## src/rtl/sum_accumulator.sv

```systemverilog
// Frame accumulator for adder sums: adds N_SAMPLES unsigned beats into a saturating
// total and hands the result, beat count and sticky overflow flag to a valid/ready consumer.
module sum_accumulator #(
  parameter int IN_W      = 9,
  parameter int ACC_W     = 16,
  parameter int N_SAMPLES = 25
) (
  input  logic             clk,
  input  logic             rst,
  input  logic             clear,
  input  logic             in_valid,
  output logic             in_ready,
  input  logic [IN_W-1:0]  in_data,
  output logic             out_valid,
  input  logic             out_ready,
  output logic [ACC_W-1:0] out_sum,
  output logic [7:0]       out_count,
  output logic             overflow
);

  typedef enum logic {
    ACCUM = 1'b0,
    HOLD  = 1'b1
  } state_t;

  localparam logic [7:0] LAST_COUNT = 8'(N_SAMPLES);

  state_t           state;
  state_t           state_nxt;
  logic [ACC_W-1:0] acc;
  logic [7:0]       count;
  logic             ovf;
  logic [ACC_W:0]   sum_wide;
  logic [7:0]       count_inc;
  logic             accept;
  logic             handoff;
  logic             frame_end;

  // One extra bit of headroom so a carry out of the accumulator is visible.
  function automatic logic [ACC_W:0] add_ext(input logic [ACC_W-1:0] a,
                                             input logic [IN_W-1:0]  d);
    return {1'b0, a} + {{(ACC_W + 1 - IN_W){1'b0}}, d};
  endfunction

  function automatic logic [ACC_W-1:0] saturate(input logic [ACC_W:0] s);
    return s[ACC_W] ? {ACC_W{1'b1}} : s[ACC_W-1:0];
  endfunction

  assign sum_wide  = add_ext(acc, in_data);
  assign count_inc = count + 8'd1;
  assign accept    = in_valid & in_ready;
  assign handoff   = out_valid & out_ready;
  assign frame_end = accept & (count_inc == LAST_COUNT);

  always_ff @(posedge clk or posedge rst) begin
    if (rst) begin
      state <= ACCUM;
    end else begin
      state <= state_nxt;
    end
  end

  always_comb begin
    state_nxt = state;
    if (clear) begin
      state_nxt = ACCUM;
    end else if (state == ACCUM) begin
      if (frame_end) state_nxt = HOLD;
    end else begin
      if (out_ready) state_nxt = ACCUM;
    end
  end

  // in_ready depends only on state and clear, so no in_valid -> out_* path exists.
  always_comb begin
    in_ready  = 1'b0;
    out_valid = 1'b0;
    if (state == ACCUM) begin
      in_ready = ~clear;
    end else begin
      out_valid = 1'b1;
    end
  end

  // Frame datapath: an abort or a completed handoff starts a fresh frame.
  always_ff @(posedge clk or posedge rst) begin
    if (rst) begin
      acc   <= '0;
      count <= '0;
      ovf   <= 1'b0;
    end else if (clear || handoff) begin
      acc   <= '0;
      count <= '0;
      ovf   <= 1'b0;
    end else if (accept) begin
      acc   <= saturate(sum_wide);
      count <= count_inc;
      ovf   <= ovf | sum_wide[ACC_W];
    end
  end

  assign out_sum   = acc;
  assign out_count = count;
  assign overflow  = ovf;

endmodule

```

## config.mk

```make
export PLATFORM = ihp-sg13g2
export DESIGN_NAME = sum_accumulator
export DESIGN_NICKNAME = d
export VERILOG_FILES = /design/src/rtl/sum_accumulator.sv
export SDC_FILE = /design/constraint.sdc
export NUM_CORES = 1
export LEC_CHECK = 0
export BUFFER_PORTS_ARGS = -buffer_cell sg13g2_buf_2
export CORE_MARGIN = 22
export CORE_UTILIZATION = 60
export DETAILED_ROUTE_END_ITERATION = 7
export GPL_ROUTABILITY_DRIVEN = 0
export GPL_TIMING_DRIVEN = 0
export PLACE_DENSITY = 0.93
export SLEW_MARGIN = 15
export SYNTH_ARGS = -nofsm -noshare
export SYNTH_HDL_FRONTEND = slang
export SYNTH_SLANG_ARGS = --single-unit
```

## constraint.sdc

```tcl
create_clock -name clk -period 4.1 [get_ports clk]
set_input_delay 0.82 -clock clk [delete_from_list [all_inputs] [get_ports clk]]
set_output_delay 0.82 -clock clk [all_outputs]
set_load 0.02 [all_outputs]
```

==> out/summary.txt, run 1 <==
STATUS
-------------------------------------------------------------------------------
Result of the run                                                  finished clean

FINAL LAYOUT
-------------------------------------------------------------------------------
Final non-filler cell area                                             3760 um2
Number of nets in the final layout                                          305
Area occupied by multi-input gates                                     1870 um2
Fillers                                                                     264
Synthesis-to-finish area growth                                           15.9%
Ant. Diodes                                                                   0
Sequential cell area                                                   1270 um2
Final Non-Filler Cells                                                      291
Fraction of final layout cells sized beyond drive strength 1              16.8%

GLOBAL ROUTING
-------------------------------------------------------------------------------
Tot GR Track Use                                                          7.40%
Initial antenna violation count                                               0
Largest net degree at the start of global routing                             9
Global-route wire length before repair                                  11.5 mm
Grt ovf                                                                       0
Number of global-route vias before repair                                  1886

POWER
-------------------------------------------------------------------------------
LEAKAGE                                                                  114 nW
Switching part of the total                                               25.1%
Max rail drop VDD                                                       1.25 mV
Power density relative to cell area                                  164 nW/um2
Part of the power in registers                                            62.6%
Share of total power in combinational logic                               20.6%
Power spent charging and discharging nets                            0.000154 W
Internal Power                                                       0.000462 W
Clock network power share                                                 16.8%

PLACED DESIGN
-------------------------------------------------------------------------------
Setup slack after placement                                             1.65 ns
Number of buffers added on ports                                             39
Standard cell area after detailed placement                            3680 um2
Cell Count Post-Placement                                                   284
Post-DP HPWL                                                            5.48 mm

ROUTE
-------------------------------------------------------------------------------
Detailed-route wire length                                              7.08 mm
Antenna-violating nets left                                                   0
Via density per instance                                                   6.59
Uppermost layer routed                                                   Metal5
Initial DRC Count                                                           134
Routed Metal2 length                                                    3.62 mm
Post-detailed-route DRC marker count                                          0
Detailed-routing iteration count for the pre-antenna-repair pass              4
Average wire per cell in the routed design                              24.3 um
Routed length on Metal3                                                 3.07 mm
Routed vias                                                                1919
Metal4 wire length                                                       382 um

FLOORPLAN
-------------------------------------------------------------------------------
Standard-cell row count                                                      19
Tap cells                                                                     0
Die extent in x                                                          118 um
Core region area                                                       5270 um2
Initial Utilization                                                       61.6%
Area of the die                                                       13800 um2
Die extent in y                                                          118 um
Number of primary I/O pins                                                   41

STA
-------------------------------------------------------------------------------
Number of max-fanout violations in the final report                           0
Final min period                                                        2.27 ns
Worst Setup Slack, final                                                1.83 ns
Number of max-slew violations in the final report                             0
Worst Tran Pin Value                                                   0.427 ns
Worst clock skew on the final layout                                 0.00725 ns
Fmax                                                                  0.441 GHz
Hold WS                                                                0.286 ns
Final Hold Viols                                                              0
Final worst-path cycle share                                              55.4%
Endpoints failing setup                                                       0
Relative slew slack                                                       83.0%
RSZ-0062 raised after global routing                                         no
Post-Route Setup TNS                                                       0 ns

CRITICAL PATH
-------------------------------------------------------------------------------
Crit. End Element                                                     flip-flop
Worst setup path category                                             in -> reg
Required time of the critical path                                      4.17 ns
Depth of the worst register-to-register path                                  7
Type of element launching the critical path                           input pin
Data arrival at the endpoint of the critical path                       2.34 ns
Critical path fanouts, max                                                    6

LOGIC SYNTHESIS
-------------------------------------------------------------------------------
Sequential fraction of the synthesis area                                 39.2%
Distinct cell type count after synthesis                                     28
Flip-flop and latch count after synthesis                                    26
Synth Cell Area                                                        3250 um2
Post-Syn Instances                                                          234
Synthesized netlist net count                                               248
Synthesized area per cell                                              13.9 um2
Count of yosys warnings during synthesis                                      1

CLOCKING
-------------------------------------------------------------------------------
Maximum number of buffers from clock root to sink                             2
Number of sinks on the clock net                                             26
H-Tree Depth                                                                  2
Worst-path clk slew                                                     0.05 ns
Clock latency reported for the late side of the worst-skew pair         0.20 ns
Hold Buf Count CTS                                                            0
Inserted Clock Buffers                                                        5
Root cell of the clock tree                                        sg13g2_buf_4
TritonCTS clock tree                                                      built
CTS resizes                                                                   0
Post-CTS repair timing setup buffer count                                     0

HOLD PATH
-------------------------------------------------------------------------------
Class of the tightest hold or removal check                          reg -> reg
Worst hold path cell count                                                    2

RUN
-------------------------------------------------------------------------------
Max cap viols                                                                 0

==> cell usage after synthesis (all sizes together) <==
cell | count | area (um2)
dfrbpq | 26 | 1270
nand2 | 22 | 160
buf | 6 | 43.5
a21o | 3 | 38.1
a21oi | 14 | 132
a22oi | 10 | 108
nand3b | 3 | 38.1
or4 | 1 | 16.3
or3 | 4 | 54.4
inv | 11 | 59.9
nor2b | 4 | 36.3
a221oi | 8 | 116
or2 | 4 | 36.3
xor2 | 2 | 29.0
o21ai | 33 | 299
nand3 | 15 | 136
nand2b | 1 | 9.07
nor3 | 12 | 116
xnor2 | 10 | 145
and2 | 10 | 90.7
and4 | 3 | 43.5
nor2 | 24 | 174
nor4 | 3 | 32.7
nand4 | 3 | 32.7
and3 | 2 | 25.4
==> metal layers <==
| metal | vias to the layer above | track usage (%) |
|---|---|---|
| Metal3 | 85 | 10.9 |
| Metal1 | 982 | - |
| Metal2 | 850 | 19.7 |
| Metal5 | - | 0 |
| Metal4 | 2 | 0.242 |
==> registers in the layout, indices dropped and copies added, names as in the netlist <==
signal and flops:
out_sum 16, overflow 1, state 1, out_count 8
==> through the flow <==
step / power [W] / utilization [%]
after detailed placement: 0.000516 / 69.8
after CTS: 0.000619 / 71.4
after floorplan: 0.000470 / -
after global routing: 0.000647 / 71.4
after global placement: 0.000509 / 68.3
final: 0.000616 / 71.4
==> critical path: stages <==
cell,delay (ns)
sg13g2_buf_2,0.08
sg13g2_a22oi_1,0.13
sg13g2_o21ai_1,0.18
sg13g2_a221oi_1,0.41
sg13g2_nor3_2,0.15
sg13g2_o21ai_1,0.32
sg13g2_nor2b_1,0.18
sg13g2_a22oi_1,0.08
==> power groups by stage <==
stage                     logic (W)  registers (W)  clock network, W
final                      0.000127       0.000386          0.000103
after global routing       0.000142       0.000388          0.000117
after CTS                  0.000126       0.000385          0.000107
after detailed placement   0.000126       0.000390                 0
after global placement     0.000118       0.000390                 0
after floorplan           0.0000720       0.000398                 0
==> kinds of logic after synthesis <==
group / share of synthesized area [%]
AO/OA/AOI/OAI: 21.4
AND/OR/NAND/NOR: 30.8
buffers and inverters: 3.18
XOR/XNOR: 5.36
flip-flops: 39.2
==> cell type report <==
class                      count  share of cell area, %
sequential                    26                   33.8
inverter                      11                   1.59
clock buffer                   5                   1.93
buffer                         6                   1.16
multi-input combinational    191                   49.7
timing repair buffer          50                   11.5
clock inverter                 2                  0.289
==> placed cells by master, fill, tap and decap left out, types with 3 or more instances in the layout <==
| cell | Yosys | routed |
|---|---|---|
| sg13g2_a21o_1 | 3 | 3 |
| sg13g2_a21oi_1 | 13 | 13 |
| sg13g2_a221oi_1 | 8 | 8 |
| sg13g2_a22oi_1 | 10 | 10 |
| sg13g2_and2_1 | 10 | 10 |
| sg13g2_and4_1 | 3 | 3 |
| sg13g2_buf_1 | 6 | 17 |
| sg13g2_buf_2 | 0 | 39 |
| sg13g2_buf_4 | 0 | 5 |
| sg13g2_dfrbpq_1 | 26 | 26 |
| sg13g2_inv_1 | 11 | 13 |
| sg13g2_nand2_1 | 22 | 22 |
| sg13g2_nand3_1 | 15 | 15 |
| sg13g2_nand3b_1 | 3 | 3 |
| sg13g2_nand4_1 | 3 | 3 |
| sg13g2_nor2_1 | 24 | 24 |
| sg13g2_nor2b_1 | 4 | 4 |
| sg13g2_nor3_1 | 11 | 11 |
| sg13g2_nor4_1 | 3 | 3 |
| sg13g2_o21ai_1 | 33 | 33 |
| sg13g2_or2_1 | 4 | 4 |
| sg13g2_xnor2_1 | 10 | 10 |
==> path summary, 6_finish.rpt <==
path	start	slack, ns	to
setup / recovery	in_data[1]	1.83	out_sum[8]$_DFFE_PP0P_
hold / removal	overflow$_DFFE_PP0P_	0.29	overflow$_DFFE_PP0P_
setup reg to reg	out_sum[1]$_DFFE_PP0P_	2.30	out_sum[8]$_DFFE_PP0P_
hold reg to reg	overflow$_DFFE_PP0P_	0.29	overflow$_DFFE_PP0P_
max in group asynchronous	rst	2.50	out_count[4]$_DFFE_PP0P_
min in group asynchronous	rst	1.01	out_sum[7]$_DFFE_PP0P_
Note: power is estimated with default switching activity, not from simulation.
==> run 2, diff against run 1 <==
Settings changed: CORE_UTILIZATION 60 to 50, PLACE_DENSITY 0.93 to 0.83.
Clock period 4.1 ns to 1.83 ns, I/O delays scaled along.
==> out/summary.txt, run 2 (synthesized netlist as in run 1, its figures left out) <==
GLOBAL ROUTING
----------------------------------------------------------------------------------
Number of global-route vias before repair                                     1828
Metal2 Track Usage GR                                                        16.8%
Metal4 capacity usage during global routing                                 0.517%
Tot GR Track Use                                                             6.33%
Highest-utilization routing layer at the global route stage                 Metal2
Global-route wire length before repair                                     11.1 mm
Metal3 track utilization from global routing                                 9.08%
Largest net degree at the start of global routing                                9
Grt ovf                                                                          0
Initial antenna violation count                                                  0

ROUTE
----------------------------------------------------------------------------------
Initial DRC Count                                                              137
Average wire per cell in the routed design                                 24.2 um
Detailed-routing iteration count for the pre-antenna-repair pass                 4
Post-detailed-route DRC marker count                                             0
Via density per instance                                                      6.43
Routed vias                                                                   1917
Metal4 wire length                                                          494 um
Detailed-route wire length                                                 7.22 mm
Routed length on Metal3                                                    2.97 mm
Antenna-violating nets left                                                      0
Routed Metal2 length                                                       3.75 mm

FINAL LAYOUT
----------------------------------------------------------------------------------
Most common cell after layout, fill and taps aside                    sg13g2_buf_2
Fillers                                                                        366
Ant. Diodes                                                                      0
Final non-filler cell area                                                3820 um2
Highest-count cells in the layout ignoring fill and taps              sg13g2_buf_2 (40), sg13g2_o21ai_1 (33), sg13g2_dfrbpq_1 (26), sg13g2_nor2_1 (24), sg13g2_buf_1 (23)
Fraction of final layout cells sized beyond drive strength 1                 16.8%
Synthesis-to-finish area growth                                              17.5%
Number of nets in the final layout                                             312
Final Non-Filler Cells                                                         298
Flip-flop count of the largest register, all copies and words added             16

FLOORPLAN
----------------------------------------------------------------------------------
Die extent in y                                                             125 um
Initial Utilization                                                          51.0%
Core region area                                                          6360 um2
Die extent in x                                                             125 um
Area of the die                                                          15500 um2
Standard-cell row count                                                         21
Tap cells                                                                        0
Number of primary I/O pins                                                      41

CRITICAL PATH
----------------------------------------------------------------------------------
Worst setup path category                                               reg -> reg
Required time of the critical path                                         1.90 ns
Buffering stage count on the worst path with inverters included                  1
Type of element launching the critical path                              flip-flop
Data arrival at the endpoint of the critical path                          1.76 ns
Ordered list of cells on the worst path                               a22oi_1, o21ai_1, a221oi_1, buf_2, or3_2, a21oi_2, nand3_1, nand3_1
Kind of cell adding the most delay to the critical path               compound AO/OA/AOI/OAI gates
Critical path fanouts, max                                                       6
Crit-path max cell delay                                                   0.29 ns
Crit-path slowest cell                                                sg13g2_nand3_1
Crit. End Element                                                        flip-flop
Most numerous cell on the critical path                               sg13g2_nand3_1

CLOCKING
----------------------------------------------------------------------------------
TritonCTS clock tree                                                         built
Number of sinks on the clock net                                                26
Inserted Clock Buffers                                                           5
Worst-path clk slew                                                        0.05 ns
Root cell of the clock tree                                           sg13g2_buf_4
Hold Buf Count CTS                                                               0
Clock latency reported for the late side of the worst-skew pair            0.20 ns
Maximum number of buffers from clock root to sink                                2
H-Tree Depth                                                                     2

STA
----------------------------------------------------------------------------------
RSZ-0062 raised after global routing                                            no
Final min period                                                           1.69 ns
Final worst-path cycle share                                                 92.2%
Fmax                                                                     0.593 GHz
Number of max-fanout violations in the final report                              0
Worst clock skew on the final layout                                    0.00272 ns
Number of max-slew violations in the final report                                0
Endpoints failing setup                                                          0
Worst Setup Slack, final                                                  0.143 ns
Worst Tran Pin Value                                                      0.344 ns
Hold WS                                                                   0.292 ns
Final Hold Viols                                                                 0
Relative slew slack                                                          86.3%

PLACED DESIGN
----------------------------------------------------------------------------------
Setup slack after placement                                              -0.162 ns
Number of buffers added on ports                                                39
Standard cell area after detailed placement                               3690 um2
Post-DP HPWL                                                               5.51 mm
Cell Count Post-Placement                                                      285

STATUS
----------------------------------------------------------------------------------
Result of the run                                                     finished clean

POWER
----------------------------------------------------------------------------------
Max rail drop VDD                                                          4.19 mV
Power density relative to cell area                                     364 nW/um2
LEAKAGE                                                                     175 nW
Post-layout total power                                                  0.00139 W

HOLD PATH
----------------------------------------------------------------------------------
Class of the tightest hold or removal check                             reg -> reg

RUN
----------------------------------------------------------------------------------
Max cap viols                                                                    0

-- run 2: layout make-up --
type / count / area, um2 / area share [%]
plain buffers: 6 / 43.5 / 1.14
clock buffers: 5 / 72.6 / 1.90
clock inverters: 2 / 10.9 / 0.285
inverters: 11 / 59.9 / 1.57
multi-input cells: 191 / 1870 / 49.0
flip-flops and latches: 26 / 1270 / 33.4
repair buffers: 57 / 486 / 12.7
-- run 2: timing repair --
action                                  CTS  global route
resized for setup                         0             0
setup buffers                             0             6
endpoints found under the setup margin    0            12
-- run 2: power by group --
| group | total [W] | internal, W | switching, W |
|---|---|---|---|
| sequential | 0.000865 | 0.000825 | 0.0000404 |
| clock | 0.000223 | 0.000104 | 0.000119 |
| combinational | 0.000301 | 0.000114 | 0.000187 |
-- run 2: routing by layer --
metal	vias to the layer above	share of wire (%)
Metal1	995	-
Metal2	843	52
Metal3	79	41
Metal4	0	6.8
Metal5	-	0
-- run 2: worst paths after layout --
check	start	to	slack (ns)	cells after the start
min reg2reg	overflow$_DFFE_PP0P_	overflow$_DFFE_PP0P_	0.29	2
min	overflow$_DFFE_PP0P_	overflow$_DFFE_PP0P_	0.29	2
max reg2reg	out_sum[1]$_DFFE_PP0P_	out_sum[9]$_DFFE_PP0P_	0.14	8
min in group asynchronous	rst	state$_DFF_PP0_	0.71	4
max in group asynchronous	rst	out_sum[12]$_DFFE_PP0P_	1.01	4
max	out_sum[1]$_DFFE_PP0P_	out_sum[9]$_DFFE_PP0P_	0.14	8
-- run 2: worst reg2reg max path, stage delays in order (launching register included) --
cell	delay [ns]
sg13g2_dfrbpq_1	0.24
sg13g2_a22oi_1	0.14
sg13g2_o21ai_1	0.21
sg13g2_a221oi_1	0.14
sg13g2_buf_2	0.13
sg13g2_or3_2	0.19
sg13g2_a21oi_2	0.14
sg13g2_nand3_1	0.29
sg13g2_nand3_1	0.09
-- run 2: per-stage QoR --
stage,TNS (ns),utilization [%]
finish,0,60.0
global route,0,60.0
CTS,0,59.3
detailed placement,-1.06,58.0
global placement,-0.605,56.6
floorplan,0,-
==> run 3, diff against run 2 <==
Settings changed: ABC_AREA set to 1, CORE_UTILIZATION 50 to 54, PLACE_DENSITY 0.83 to 0.87, SETUP_SLACK_MARGIN set to 0.2.
Clock period 1.83 ns to 1.8 ns, I/O delays scaled along.
==> out/summary.txt, run 3 <==
POWER
----------------------------------------------------------------------------------
Power density relative to cell area                                     440 nW/um2
Post-layout total power                                                  0.00146 W
Max rail drop VDD                                                          13.1 mV
LEAKAGE                                                                     108 nW

LOGIC SYNTHESIS
----------------------------------------------------------------------------------
Most common cell in the netlist                                       sg13g2_nand2_1
Synth cell count leaders                                              sg13g2_nand2_1 (51), sg13g2_dfrbpq_1 (26), sg13g2_inv_1 (17)
Synth Cell Area                                                           2730 um2
Dominant register cell in the synthesized netlist                     sg13g2_dfrbpq_1
Distinct cell type count after synthesis                                        24
Count of yosys warnings during synthesis                                         1
Flip-flop and latch count after synthesis                                       26
Area fraction of the dominant cell type after synthesis                      46.7%
Top cell type by total area after synthesis                           sg13g2_dfrbpq_1
Post-Syn Instances                                                             192
Largest cells by area after synthesis                                 sg13g2_dfrbpq_1 (47%), sg13g2_nand2_1 (14%), sg13g2_a22oi_1 (4.4%)
Sequential fraction of the synthesis area                                    46.7%
Synthesized netlist net count                                                  206
Synthesized area per cell                                                 14.2 um2

FINAL LAYOUT
----------------------------------------------------------------------------------
Fraction of final layout cells sized beyond drive strength 1                 25.1%
Synthesis-to-finish area growth                                              21.9%
Highest-count cells in the layout ignoring fill and taps              sg13g2_nand2_1 (47), sg13g2_buf_2 (43), sg13g2_dfrbpq_1 (24), sg13g2_inv_1 (19), sg13g2_buf_1 (15)
Sequential cell area                                                      1280 um2
Number of nets in the final layout                                             269
Fillers                                                                        257
Flip-flop count of the largest register, all copies and words added             16
Final Non-Filler Cells                                                         255
Area occupied by multi-input gates                                        1350 um2
Most common cell after layout, fill and taps aside                    sg13g2_nand2_1
Ant. Diodes                                                                      0

ROUTE
----------------------------------------------------------------------------------
Routed vias                                                                   1434
Via density per instance                                                      5.62
Initial DRC Count                                                               82
Detailed-route wire length                                                 5.79 mm
Average wire per cell in the routed design                                 22.7 um
Routed Metal2 length                                                       3.30 mm
Antenna-violating nets left                                                      0
Metal4 wire length                                                          196 um
Detailed-routing iteration count for the pre-antenna-repair pass                 5
Post-detailed-route DRC marker count                                             0
Routed length on Metal3                                                    2.26 mm

HOLD PATH
----------------------------------------------------------------------------------
Class of the tightest hold or removal check                             reg -> reg
Origin of the worst min-delay path                                    overflow$_DFFE_PP0P_

GLOBAL ROUTING
----------------------------------------------------------------------------------
Highest-utilization routing layer at the global route stage                 Metal2
Grt ovf                                                                          0
Number of global-route vias before repair                                     1391
Tot GR Track Use                                                             6.19%
Initial antenna violation count                                                  0
Global-route wire length before repair                                     8.75 mm
Largest net degree at the start of global routing                                9
Metal2 Track Usage GR                                                        17.0%
Metal3 track utilization from global routing                                 8.85%
Metal4 capacity usage during global routing                                     0%

FLOORPLAN
----------------------------------------------------------------------------------
Standard-cell row count                                                         18
Core region area                                                          4800 um2
Die extent in x                                                             115 um
Tap cells                                                                        0
Die extent in y                                                             115 um
Initial Utilization                                                          56.9%
Number of primary I/O pins                                                      41
Area of the die                                                          13300 um2

STA
----------------------------------------------------------------------------------
Endpoints failing setup                                                          0
Worst Setup Slack, final                                                  0.227 ns
Number of max-fanout violations in the final report                              0
RSZ-0062 raised after global routing                                           yes
Final Hold Viols                                                                 0
Fmax                                                                     0.636 GHz
Worst clock skew on the final layout                                    0.00207 ns
Final worst-path cycle share                                                 87.4%
Final min period                                                           1.57 ns
Relative slew slack                                                          90.2%
Number of max-slew violations in the final report                                0
Worst Tran Pin Value                                                      0.246 ns

CLOCKING
----------------------------------------------------------------------------------
Root cell of the clock tree                                           sg13g2_buf_4
Maximum number of buffers from clock root to sink                                2
Inserted Clock Buffers                                                           5
Hold Buf Count CTS                                                               0
H-Tree Depth                                                                     2
Number of sinks on the clock net                                                26
TritonCTS clock tree                                                         built
Clock latency reported for the late side of the worst-skew pair            0.20 ns
Worst-path clk slew                                                        0.05 ns

PLACED DESIGN
----------------------------------------------------------------------------------
Number of buffers added on ports                                                40
Post-DP HPWL                                                               4.45 mm
Cell Count Post-Placement                                                      240
Setup slack after placement                                              -0.135 ns

CRITICAL PATH
----------------------------------------------------------------------------------
Ordered list of cells on the worst path                               buf_2, nand2_2, o21ai_1, nand2_1, nand2_2, nand2_2, nand3_1, nand3_1, nand2_2, nand3_1, nand2_2, nand3_1, nor2b_2, nand3_1, buf_4, o21ai_1
Crit-path max cell delay                                                   0.14 ns
Crit path launch                                                        in_data[0]
Worst setup path category                                                in -> reg
Worst flop-to-flop path startpoint                                    out_sum[0]$_DFFE_PP0P_
Kind of cell adding the most delay to the critical path               simple AND/OR/NAND/NOR gates
Crit-path slowest cell                                                sg13g2_o21ai_1
Buffering stage count on the worst path with inverters included                  2
Required time of the critical path                                         1.86 ns
Critical path fanouts, max                                                       6
Type of element launching the critical path                              input pin
Crit. End Element                                                        flip-flop
Data arrival at the endpoint of the critical path                          1.64 ns

STATUS
----------------------------------------------------------------------------------
Result of the run                                                     finished clean

RUN
----------------------------------------------------------------------------------
Max cap viols                                                                    0

==> run 3: cell count changes after synthesis, moves of 4 or more <==
cell and delta:
sg13g2_nor2_1 -14, sg13g2_buf_1 -4, sg13g2_xor2_1 +6, sg13g2_inv_1 +6, sg13g2_xnor2_1 -4, sg13g2_nor3_1 -9
sg13g2_nand2_2 +5, sg13g2_a221oi_1 -8, sg13g2_o21ai_1 -25, sg13g2_and2_1 -10, sg13g2_nand2_1 +29
==> run 3: logic make-up (layout without fill, tap and decap cells) <==
logic type	after synthesis	count (layout)	share of synthesized area, %
buffers and inverters	21	84	4.59
AND/OR/NAND/NOR	98	98	29.5
AO/OA/AOI/OAI	33	33	11.8
XOR/XNOR	14	14	7.44
flip-flops	26	26	46.7
==> run 3: area by class of cell <==
type / count / area share (%)
Sequential cell: 26 / 38.4
Timing Repair Buffer: 56 / 14.7
Clock inverter: 2 / 0.327
Clock buffer: 5 / 2.18
Multi-Input combinational cell: 145 / 40.5
Buffer: 4 / 1.15
Inverter: 17 / 2.78
==> run 3: final timing paths <==
check / to / slack, ns / depth (start not counted)
worst max-delay path: overflow$_DFFE_PP0P_ / 0.23 / 16
worst min-delay path: overflow$_DFFE_PP0P_ / 0.31 / 2
worst max register to register: overflow$_DFFE_PP0P_ / 0.24 / 15
worst min register to register: overflow$_DFFE_PP0P_ / 0.31 / 2
max in group asynchronous: out_sum[4]$_DFFE_PP0P_ / 0.95 / 4
min in group asynchronous: overflow$_DFFE_PP0P_ / 0.55 / 3
==> run 3: layer usage <==
layer / vias to the layer above / share of wire [%]
Metal1: 782 / -
Metal3: 34 / 39
Metal4: 3 / 3.4
Metal5: - / 0.54
Metal2: 615 / 57
==> run 3: worst reg2reg max path, stage by stage (launching register included) <==
cell	delay, ns
sg13g2_dfrbpq_2	0.21
sg13g2_nand2_2	0.07
sg13g2_o21ai_1	0.14
sg13g2_nand2_1	0.10
sg13g2_nand2_2	0.05
sg13g2_nand2_2	0.05
sg13g2_nand3_1	0.05
sg13g2_nand3_1	0.11
sg13g2_nand2_2	0.05
sg13g2_nand3_1	0.08
sg13g2_nand2_2	0.07
sg13g2_nand3_1	0.11
sg13g2_nor2b_2	0.09
sg13g2_nand3_1	0.09
sg13g2_buf_4	0.12
sg13g2_o21ai_1	0.04
==> run 3: through the flow <==
step	cell area, um2	hold WS, ns	setup TNS, ns	utilization [%]
3_5_place_dp	3150	0.298	-1.34	65.6
6_report	3330	0.312	0	69.3
4_1_cts	3270	0.313	0	68.0
2_1_floorplan	2730	0.338	0	-
5_1_grt	3330	0.323	0	69.3
3_3_place_gp	3090	0.289	-1.16	64.4
==> run 3: timing repair <==
action | 4_1_cts | 5_1_grt
setup buffers | 3 | 5
gates resized for setup | 1 | 8
pin swaps | 1 | 3
setup endpoints to repair | 16 | 20
==> run 3: where the power goes <==
group	switching (W)	internal, W
sequential	0.0000417	0.000865
clock	0.000125	0.000106
combinational	0.000185	0.000141
